File: src/rtl/fetch_stage.sv
// ============================================================================
// Module      : fetch_stage
// Description : Instruction fetch with IF/ID register, load-use hazard stall,
//               branch flush and saturating stall/flush event counters.
// Revision    : 1.0 - initial release
// ============================================================================
`default_nettype none

module fetch_stage #(
    parameter logic [63:0] RESET_PC  = 64'h0,
    parameter logic [31:0] NOP_INSTR = 32'h0000_0000
) (
    input  logic        clock,
    input  logic        reset_n,
    output logic [63:0] pc,
    input  logic [31:0] instr_in,
    input  logic        branch_taken,
    input  logic [63:0] branch_target,
    input  logic        ex_memread,
    input  logic [4:0]  ex_write_reg,
    output logic [63:0] if_id_pc,
    output logic [31:0] if_id_instr,
    output logic        if_id_valid,
    output logic        stall,
    output logic        flush,
    output logic [15:0] stall_count,
    output logic [15:0] flush_count
);

    localparam logic [15:0] C_CNT_MAX = 16'hFFFF;

    logic [63:0] pc_q, pc_d;
    logic [63:0] if_id_pc_q, if_id_pc_d;
    logic [31:0] if_id_instr_q, if_id_instr_d;
    logic        if_id_valid_q, if_id_valid_d;
    logic [15:0] stall_count_q, stall_count_d;
    logic [15:0] flush_count_q, flush_count_d;

    logic w_rt_is_source;
    logic w_load_use;

    // Rt is a read operand only for STUR and CBZ; elsewhere [4:0] is a destination.
    assign w_rt_is_source = (if_id_instr_q[31:21] == 11'h7C0) ||
                            (if_id_instr_q[31:24] == 8'hB4);

    assign w_load_use = if_id_valid_q && ex_memread && (ex_write_reg != 5'd31) &&
                        ((ex_write_reg == if_id_instr_q[9:5])  ||
                         (ex_write_reg == if_id_instr_q[20:16]) ||
                         (w_rt_is_source && (ex_write_reg == if_id_instr_q[4:0])));

    assign flush = branch_taken;
    assign stall = w_load_use && !branch_taken;

    always_comb begin
        pc_d          = pc_q;
        if_id_pc_d    = if_id_pc_q;
        if_id_instr_d = if_id_instr_q;
        if_id_valid_d = if_id_valid_q;
        stall_count_d = stall_count_q;
        flush_count_d = flush_count_q;

        if (branch_taken) begin
            pc_d          = branch_target;
            if_id_pc_d    = 64'h0;
            if_id_instr_d = NOP_INSTR;
            if_id_valid_d = 1'b0;
            if (flush_count_q != C_CNT_MAX) begin
                flush_count_d = flush_count_q + 16'd1;
            end
        end else if (stall) begin
            if (stall_count_q != C_CNT_MAX) begin
                stall_count_d = stall_count_q + 16'd1;
            end
        end else begin
            pc_d          = pc_q + 64'd4;
            if_id_pc_d    = pc_q;
            if_id_instr_d = instr_in;
            if_id_valid_d = 1'b1;
        end
    end

    always_ff @(posedge clock or negedge reset_n) begin
        if (!reset_n) begin
            pc_q          <= RESET_PC;
            if_id_pc_q    <= 64'h0;
            if_id_instr_q <= NOP_INSTR;
            if_id_valid_q <= 1'b0;
            stall_count_q <= 16'h0;
            flush_count_q <= 16'h0;
        end else begin
            pc_q          <= pc_d;
            if_id_pc_q    <= if_id_pc_d;
            if_id_instr_q <= if_id_instr_d;
            if_id_valid_q <= if_id_valid_d;
            stall_count_q <= stall_count_d;
            flush_count_q <= flush_count_d;
        end
    end

    assign pc          = pc_q;
    assign if_id_pc    = if_id_pc_q;
    assign if_id_instr = if_id_instr_q;
    assign if_id_valid = if_id_valid_q;
    assign stall_count = stall_count_q;
    assign flush_count = flush_count_q;

endmodule

`default_nettype wire

File: config.mk
export PLATFORM = asap7
export DESIGN_NAME = fetch_stage
export DESIGN_NICKNAME = d
export VERILOG_FILES = /design/src/rtl/fetch_stage.sv
export SDC_FILE = /design/constraint.sdc
export NUM_CORES = 1
export LEC_CHECK = 0
export CAP_MARGIN = 20
export CORE_UTILIZATION = 55
export CORNER = WC
export CTS_CLUSTER_DIAMETER = 50
export DETAILED_ROUTE_END_ITERATION = 7
export DONT_BUFFER_PORTS = 1
export GPL_TIMING_DRIVEN = 0
export PLACE_DENSITY = 0.73
export SLEW_MARGIN = 15
export SYNTH_ARGS = -nofsm -noshare
export SYNTH_HDL_FRONTEND = slang
export SYNTH_SLANG_ARGS = --single-unit
File: constraint.sdc
# times in ps, capacitances in fF
create_clock -name clock -period 1370 [get_ports clock]
set_clock_uncertainty 20 [all_clocks]
set_input_delay 137 -clock clock [delete_from_list [all_inputs] [get_ports clock]]
set_output_delay 137 -clock clock [all_outputs]
set_load 5 [all_outputs]
==> out/qor.yml, run 1 <==
clock_tree:
  numCtsBuffers: 17
  insertion_delay_ps: 132
  clk_pin_slew_ps: 27
  cts_tree: "built"
  clk_path_buf_depth: 2
  clock-sinks: 193
  root_buffer: "BUFx4"
  cts_max_level: 4
layout:
  nets: 1509
  nFillCells: 1592
  design_area_um2: 180
  drive_gt1_share_pct: 17.4
  areaGrowthSynthToFinish_pct: 12.4
  antennaDiodeCount: 0
  fin_util_pct: 63.2
logic_synthesis:
  ys_seq_elements: 193
  netlist.area_leader.share_pct: 45.7
  synth.most_common_cell: "INVx1"
  syn_avg_cell_area_um2: 0.137
  ys.flop_type: "DFFASRHQNx1"
  ys.warnings.count: 1
  synthAdderAreaFrac_pct: 0
  synth_commonest_cells: "209 x INVx1, 193 x DFFASRHQNx1, 146 x AO21x1"
  synth_cells: 1172
  syn_area_um2: 160
  synth_compound_area_share_pct: 20.1
  synth_comb_area_leader: "simple AND/OR/NAND/NOR gates"
  yosysSeqAreaShare_pct: 45.7
  synthSimpleGateAreaFrac_pct: 20.8
  synth_area_leaders: "DFFASRHQNx1 46%, AO21x1 8.0%, INVx1 5.7%, AND3x1 5.3%, AO22x1 3.6%"
  async_reset_ff_share_pct: 100
  synth_top_area_cell: "DFFASRHQNx1"
  synth-xor-area-share_pct: 3.63
  synthDistinctLibCells: 34
run:
  cap_viol_max_count: 0
drt:
  wl_m3_mm: 2.07
  m4WireLength_um: 694
  drt_first_iter_violations: 424
  drt-wirelength-per-cell_um: 2.92
  vias: 12700
  postRouteAntennaNets: 0
  drcViolationCount: 0
  vias_per_cell: 8.23
  first_pass_iters: 4
  drt_wl_total_mm: 4.50
  wl_m2_mm: 1.43
die:
  die_w_um: 19.1
  fp-row-count: 62
  io_pins: 300
  start_util_pct: 56.2
  die_h_um: 19.1
  die_area_um2: 363
  core_area_um2: 285
power:
  ir_drop_v: 0.000978
  p_leak_nw: 1600
  p_per_area_nw_per_um2: 1740
sta:
  slew_headroom_pct: 57.3
  fin_ws_ps: 574
  timing.fmax_mhz: 1260
  min_period_ps: 796
  fin_tns_setup_ps: 0
  worst_slew_pin_slew_ps: 137
  maxSlewViolCount: 0
  fin_hold_ws_ps: 7.04
  hold_viol: 0
  rsz0062_at_grt: "false"
  period_share_pct: 58.1
  finalSetupViolCount: 0
place:
  gp_congestion: 0.620
  io_buffers: 0
  hpwl_mm: 3.36
  placed_area_um2: 172
  place_ws_ps: 689
critical_path:
  critPathTopFamily: "buffers and inverters"
  path_common_cell: "OR5x1"
  crit_required_ps: 1213
  cpMaxStageDelayCell: "DFFASRHQNx1"
  slowest_delay_ps: 84
  cp_max_fo: 10
  cp-end-kind: "output pin"
  worst-setup-path-type: "register to output pin"
  worstSetupStartpointType: "register"
  worst-path-buf-inv: 5
  cp.arrival_ps: 639
  cp_cell_sequence: "INVx1 -> OR5x1 -> OR5x1 -> AO21x1 -> BUFx6f -> INVx4 -> BUFx3 -> BUFx4f"
global_routing:
  grt_pass1_vias: 11000
  grt_usage_pct: 14.5
  grt_start_max_net_pins: 194
  grt_overflow: 0
  grt_first_pass_wirelength_mm: 6.47
min_path:
  hold_path_class: "primary input to register"
run_status:
  status: "finished clean"
## power by group
group	internal [mW]	switching [mW]
clock network	0.0569	0.0497
logic	0.0257	0.0540
registers	0.113	0.0129
total	0.196	0.116
## layout make-up
cell class	instances	area [um2]	area share (%)
buffer	77	6.31	3.51
clock buffer	24	4.61	2.56
clock inverter	8	0.787	0.438
inverter	211	9.29	5.16
multi-input combinational	690	71.3	39.6
sequential	193	73.2	40.7
tap	124	3.62	2.01
tie	193	8.44	4.69
timing repair buffer	21	2.42	1.35
## worst register-to-register path, delay by kind of cell (launching register included)
| family | cells | stage delay, ps |
|---|---|---|
| flops | 1 | 122 |
| buf+inv | 2 | 76 |
| simple gates | 4 | 284 |
| compound gates | 2 | 79 |
## cells by family after synthesis
| kind of cell | after synthesis |
|---|---|
| AO/OA/AOI/OAI | 301 |
| XOR/XNOR | 36 |
| buffers and inverters | 288 |
| flip-flops | 193 |
| other | 1 |
| AND/OR/NAND/NOR | 353 |
## what timing repair did
action                    4_1_cts  5_1_grt
hold buffers                   17        2
hold endpoints to repair      209       50
setup buffers                   0        0
## registers in the layout (all words and copies together), names as in the netlist
signal / cells
if_id_instr: 32
if_id_valid: 1
stall_count: 16
flush_count: 16
if_id_pc: 64
pc: 64
## per-stage QoR
| step | cells | total power [mW] |
|---|---|---|
| 6_report | 1541 | 0.314 |
| 5_1_grt | 1541 | 0.322 |
| 4_1_cts | 1537 | 0.313 |
| 3_5_place_dp | 1488 | 0.205 |
| 3_3_place_gp | 1488 | 0.204 |
| 2_1_floorplan | 1364 | 0.195 |
## cells in the final DEF (no fill, tap or decap), types with 19 or more instances in the layout
master / Yosys / final
TIEHIx1: 1 / 193
XNOR2x2: 33 / 33
OR4x1: 55 / 55
INVx1: 209 / 209
OAI21x1: 36 / 36
NOR2x1: 51 / 51
BUFx10: 0 / 20
OR5x1: 23 / 23
AND2x2: 37 / 37
AND3x1: 97 / 97
BUFx2: 57 / 76
OA21x2: 19 / 19
AO21x1: 146 / 146
OR2x2: 19 / 19
AO22x1: 44 / 44
OR3x1: 39 / 39
DFFASRHQNx1: 193 / 193
## worst paths after layout
path | startpoint | end | slack [ps] | cells past startpoint
setup / recovery | if_id_instr[24] | stall | 574 | 8
hold reg to reg | if_id_pc[59] | if_id_pc[59] | 63 | 1
hold / removal | instr_in[13] | if_id_instr[13] | 7 | 2
min in group asynchronous | reset_n | if_id_pc[25] | 12 | 2
max in group asynchronous | reset_n | if_id_instr[19] | 1168 | 3
setup reg to reg | pc[4] | pc[55] | 756 | 8
## per-layer routing
layer / vias up / GRT usage (%)
M7: - / 0
M6: 0 / 0
M5: 2 / 5.55
M4: 235 / 5.48
M3: 1258 / 28.1
M2: 6911 / 32.5
M1: 4276 / -
No activity file was read; power rests on OpenSTA's default activity.
==> run 2: changes to the inputs <==
--- a/config.mk
+++ b/config.mk
@@ -5,6 +5,7 @@
 export SDC_FILE = /design/constraint.sdc
 export NUM_CORES = 1
 export LEC_CHECK = 0
+export ABC_AREA = 1
 export CAP_MARGIN = 20
 export CORE_UTILIZATION = 55
 export CORNER = WC
@@ -12,7 +13,7 @@
 export DETAILED_ROUTE_END_ITERATION = 7
 export DONT_BUFFER_PORTS = 1
 export GPL_TIMING_DRIVEN = 0
-export PLACE_DENSITY = 0.73
+export PLACE_DENSITY = 0.76
 export SLEW_MARGIN = 15
 export SYNTH_ARGS = -nofsm -noshare
 export SYNTH_HDL_FRONTEND = slang
==> constraint.sdc (replaced) <==
# times in ps, capacitances in fF
create_clock -name clock -period 654 [get_ports clock]
set_clock_uncertainty 20 [all_clocks]
set_input_delay 65.4 -clock clock [delete_from_list [all_inputs] [get_ports clock]]
set_output_delay 65.4 -clock clock [all_outputs]
set_load 5 [all_outputs]
==> run 2 against run 1 <==
  * Final cell count rose by 42%
  * Die area grew 16%
  * Critical endpoint is now pc[50]
  * Utilization grew 5.8 points
  * Register-to-register slack worse by 740 ps
  * Power is 130% higher
==> out/qor.yml, run 2 <==
critical_path:
  cp.arrival_ps: 716
  crit_required_ps: 730
  worst-setup-path-type: "register to register"
  cp_max_fo: 10
  worstSetupStartpointType: "register"
  cp-end-kind: "register"
global_routing:
  grt_pass1_vias: 13900
  grt_first_pass_wirelength_mm: 7.36
  grt_start_max_net_pins: 194
  grt_usage_pct: 13.8
  grt_overflow: 0
clock_tree:
  clk_pin_slew_ps: 28
  cts_max_level: 4
  root_buffer: "BUFx4"
  numCtsBuffers: 17
  clock-sinks: 193
  cts_tree: "built"
  insertion_delay_ps: 131
  clk_path_buf_depth: 2
sta:
  period_share_pct: 97.9
  finalSetupViolCount: 0
  timing.fmax_mhz: 1560
  hold_viol: 0
  fin_tns_setup_ps: 0
  maxSlewViolCount: 0
  worst_slew_pin_slew_ps: 160
  min_period_ps: 640
  fin_hold_ws_ps: 11.5
  slew_headroom_pct: 50.1
  fin_ws_ps: 14.0
  rsz0062_at_grt: "false"
layout:
  antennaDiodeCount: 0
  areaGrowthSynthToFinish_pct: 23.7
  design_area_um2: 234
  drive_gt1_share_pct: 30.6
  final_cell_mix: "402 x BUFx2, 272 x NAND2x1, 239 x OAI21x1"
  nets: 2150
  nFillCells: 1676
  mostFrequentLayoutCell: "BUFx2"
  seqCellArea_um2: 73.2
  fin_util_pct: 68.9
  finalNonFillerCells: 2194
  multi_input_area_um2: 98.3
die:
  die_h_um: 20.6
  start_util_pct: 55.7
  die_w_um: 20.6
  die_area_um2: 423
  fp-row-count: 68
  io_pins: 300
  core_area_um2: 340
run_status:
  status: "finished clean"
drt:
  drt-wirelength-per-cell_um: 2.25
  m4WireLength_um: 649
  wl_m3_mm: 2.50
  first_pass_iters: 4
  vias: 14800
  drt_first_iter_violations: 185
  drcViolationCount: 0
  wl_m2_mm: 1.57
  drt_wl_total_mm: 4.94
  postRouteAntennaNets: 0
  vias_per_cell: 6.75
  top_layer: "M5"
place:
  hpwl_mm: 3.55
  place_ws_ps: 76.5
  placed_area_um2: 202
  place_inst: 1808
  io_buffers: 0
  gp_congestion: 0.601
logic_synthesis:
  synth_cells: 1480
  yosysSeqAreaShare_pct: 38.6
  ys.flop_type: "DFFASRHQNx1"
  ys.warnings.count: 1
  synth.most_common_cell: "NAND2x1"
  netlist.area_leader.share_pct: 38.6
  synthDistinctLibCells: 28
  async_reset_ff_share_pct: 100
  synth_top_area_cell: "DFFASRHQNx1"
  syn_avg_cell_area_um2: 0.128
  ys_seq_elements: 193
  synth_commonest_cells: "272 x NAND2x1, 239 x INVx1, 239 x OAI21x1"
  synth_area_leaders: "DFFASRHQNx1 39%, OAI21x1 15%, NAND2x1 13%, NOR2x1 8.3%, INVx1 5.5%"
  syn_area_um2: 189
power:
  ir_drop_v: 0.00198
  total_power_mw: 0.736
  p_leak_nw: 2330
  p_per_area_nw_per_um2: 3140
min_path:
  hold_path_class: "primary input to register"
run:
  cap_viol_max_count: 0
[run 2: changes by cell type in the layout (fill, tap and decap cells not counted), sizes merged, moves of 22 or more]
cell	delta
AND3	-90
AO21	-109
AO22	-49
AOI21	+48
BUF	+336
INV	+42
NAND2	+265
NOR2	+133
OAI21	+203
OR3	-37
OR4	-54
OR5	-23
XNOR2	-22
XOR2	+46
[run 2: what timing repair did]
item | 4_1_cts | 5_1_grt
endpoints found under the setup margin | 1 | 11
endpoints found under the hold margin | 291 | 62
setup buffers | 1 | 0
hold buffers | 346 | 5
pin swaps | 1 | 0
[run 2: worst paths after layout]
check / from / end / slack [ps] / cells past startpoint
max in group asynchronous: reset_n / flush_count[15] / 468 / 7
min in group asynchronous: reset_n / if_id_pc[25] / 32 / 6
hold reg to reg: flush_count[14] / flush_count[15] / 65 / 1
setup / recovery: if_id_instr[21] / pc[50] / 14 / 14
hold / removal: branch_target[11] / pc[11] / 12 / 6
setup reg to reg: if_id_instr[21] / pc[50] / 14 / 14
[run 2: cells by family after synthesis]
group / synth area share (%)
AND/OR/NAND/NOR: 26.8
AO/OA/AOI/OAI: 20.0
buffers and inverters: 9.50
flip-flops: 38.6
XOR/XNOR: 5.08
other: 0.0231
[run 2: power breakdown]
part / total, mW / internal [mW] / leakage (nW) / switching, mW
Sequential: 0.270 / 0.242 / 440 / 0.0277
Clock: 0.214 / 0.109 / 99.1 / 0.105
Combinational: 0.251 / 0.0870 / 1790 / 0.163
Total: 0.736 / 0.438 / 2330 / 0.295
[run 2: critical path, cell delays in order, from the launching register on]
cell and delay (ps):
DFFASRHQNx1 102, INVx3 37, NOR2x1 26, NAND2x1 24
NOR2x1 21, AOI21x1 28, NOR2x1 24, OAI21x1 32
BUFx2 53, BUFx3 54, BUFx3 65, OAI21x1 26
BUFx2 35, OAI21x1 18, BUFx2 30
[run 2: layout make-up]
| type | count | share of cell area (%) |
|---|---|---|
| sequential | 193 | 31.2 |
| inverter | 254 | 4.90 |
| tie | 193 | 3.60 |
| buffer | 81 | 2.91 |
| timing repair buffer | 354 | 11.4 |
| clock buffer | 23 | 1.80 |
| multi-input combinational | 951 | 41.9 |
| clock inverter | 9 | 0.553 |
| tap | 136 | 1.69 |
[run 2: routing by layer]
metal | vias to the layer above | GRT usage (%)
M4 | 223 | 5.30
M3 | 1119 | 29.1
M2 | 8064 | 29.1
M7 | - | 0
M5 | 0 | 4.08
M6 | 0 | 0
M1 | 5410 | -
==> run 3: changes to the inputs <==
--- a/config.mk
+++ b/config.mk
@@ -5,7 +5,6 @@
 export SDC_FILE = /design/constraint.sdc
 export NUM_CORES = 1
 export LEC_CHECK = 0
-export ABC_AREA = 1
 export CAP_MARGIN = 20
 export CORE_UTILIZATION = 55
 export CORNER = WC
==> run 3 against run 2 <==
  * Sequential share of layout area grew 5.2 points
  * Highest routed layer is now M6
  * Sequential cell count is the same
  * Largest cell class is now flip-flops and latches
  * Register-to-register slack lost 2 ps
  * Non-clock buffer count shrank 51
  * Hold slack lost 6.7 ps
  * First-iteration DRC count grew 92%
  * Setup slack lost 1.6 ps
  * Critical path type unchanged
  * Clock power is essentially flat
  * Routed wire length shrank 2.8%
==> out/qor.yml, run 3 (same netlist as run 1, synthesis figures left out) <==
die:
  die_h_um: 19.1
  die_w_um: 19.1
  die_area_um2: 363
  start_util_pct: 56.2
  fp-row-count: 62
  io_pins: 300
  core_area_um2: 285
layout:
  nets: 1795
  mostFrequentLayoutCell: "BUFx2"
  finalNonFillerCells: 1826
  areaGrowthSynthToFinish_pct: 25.6
  antennaDiodeCount: 0
  final_cell_mix: "361 x BUFx2, 207 x INVx1, 193 x DFFASRHQNx1, 193 x TIEHIx1, 146 x AO21x1"
  drive_gt1_share_pct: 31.3
  design_area_um2: 201
  nFillCells: 1419
sta:
  timing.fmax_mhz: 1560
  fin_tns_setup_ps: 0
  fin_hold_ws_ps: 4.83
  maxSlewViolCount: 0
  finalSetupViolCount: 0
  rsz0062_at_grt: "false"
  hold_viol: 0
  slew_headroom_pct: 54.7
  worst_slew_pin_slew_ps: 145
  min_period_ps: 642
  period_share_pct: 98.1
critical_path:
  worst-setup-path-type: "register to register"
  worstSetupStartpointType: "register"
  cp-end-kind: "register"
  worst-path-buf-inv: 4
  cp_cell_sequence: "OR5x1 -> BUFx6f -> OR3x1 -> BUFx6f -> NOR3x2 -> AND5x1 -> AOI22x1 -> BUFx2 -> OAI22x1 -> BUFx2"
  slowest_delay_ps: 117
  crit_required_ps: 729
  cp_max_fo: 10
  critPathTopFamily: "simple AND/OR/NAND/NOR gates"
  cp.arrival_ps: 716
  cpMaxStageDelayCell: "DFFASRHQNx1"
drt:
  vias_per_cell: 7.77
  m4WireLength_um: 780
  drt_first_iter_violations: 355
  wl_m3_mm: 2.35
  drt_wl_total_mm: 4.80
  first_pass_iters: 6
  vias: 14200
  drt-wirelength-per-cell_um: 2.63
  drcViolationCount: 0
  wl_m2_mm: 1.40
  postRouteAntennaNets: 0
global_routing:
  grt_start_max_net_pins: 194
  grt_usage_pct: 15.6
  grt_overflow: 0
  grt_pass1_vias: 12700
  grt_first_pass_wirelength_mm: 7.06
place:
  io_buffers: 0
  hpwl_mm: 3.40
  gp_congestion: 0.626
  placed_area_um2: 172
  place_inst: 1488
power:
  internal_power_mw: 0.418
  p_leak_nw: 1940
  p_switching_mw: 0.252
  ir_drop_v: 0.00158
  sequentialPowerShare_pct: 39.4
  p_per_area_nw_per_um2: 3340
  combPwrFrac_pct: 29.2
  total_power_mw: 0.672
  p_sw_share_pct: 37.6
  power_frac_clock_pct: 31.3
clock_tree:
  cts_tree: "built"
  root_buffer: "BUFx4"
  clk_path_buf_depth: 2
  numCtsBuffers: 17
  clock-sinks: 193
  insertion_delay_ps: 130
  cts_max_level: 4
  clk_pin_slew_ps: 29
run:
  cap_viol_max_count: 0
run_status:
  status: "finished clean"
min_path:
  hold_path_class: "primary input to register"
## run 3: cell count changes in the layout (fill, tap and decap cells not counted), moves of 37 or more
cell     delta
AND3x1     +90
AO21x1    +109
AO22x1     +44
AOI21x1    -48
BUFx2      -41
NAND2x1   -263
NOR2x1    -129
OAI21x1   -203
OR3x1      +37
OR4x1      +54
XOR2x2     -46
## run 3: stage by stage
step	setup slack, ps	utilization [%]
after floorplan	104	-
after global placement	58.7	60.5
after detailed placement	56.8	60.5
after CTS	1.51	69.6
after global routing	2.23	70.6
final	12.4	70.6
## run 3: routing by layer
| metal | vias up | part of all wire (%) | GRT usage [%] |
|---|---|---|---|
| M6 | 0 | 0.062 | 0 |
| M5 | 2 | 5.8 | 4.93 |
| M1 | 4845 | - | - |
| M4 | 277 | 16 | 4.81 |
| M7 | - | 0 | 0.0622 |
| M3 | 1589 | 49 | 32.2 |
| M2 | 7469 | 29 | 34.8 |
## run 3: power by group through the flow
stage	clock network (mW)	registers, mW	logic, mW
2_1_floorplan	0	0.264	0.144
3_3_place_gp	0	0.268	0.157
3_5_place_dp	0	0.269	0.159
4_1_cts	0.211	0.265	0.191
5_1_grt	0.220	0.267	0.203
6_report	0.211	0.265	0.196
## run 3: layout make-up
class	instances	area, um2	share of cell area [%]
sequential	193	73.2	36.4
multi-input combinational	690	71.3	35.5
timing repair buffer	308	23.5	11.7
inverter	211	9.42	4.69
tie	193	8.44	4.20
buffer	76	6.37	3.17
clock buffer	22	4.10	2.04
tap	124	3.62	1.80
clock inverter	9	1.09	0.544
## run 3: tightest hold or removal path: stages
cell and delay, ps:
BUFx2 24, AO22x1 31, BUFx2 27, AO22x1 30
## run 3: worst paths after layout
kind,slack [ps],depth (start not counted),to,from
max in group asynchronous,525,5,if_id_valid,reset_n
max reg2reg,12,10,pc[46],pc[3]
min in group asynchronous,17,5,pc[44],reset_n
max,12,10,pc[46],pc[3]
min reg2reg,63,1,if_id_pc[59],if_id_pc[59]
min,5,4,pc[14],branch_target[14]
## run 3: repair_timing
action,in CTS,in global routing
hold buffers,285,15
endpoints found under the setup margin,1,2
setup buffers,0,5
endpoints found under the hold margin,295,54
gates cloned,0,1
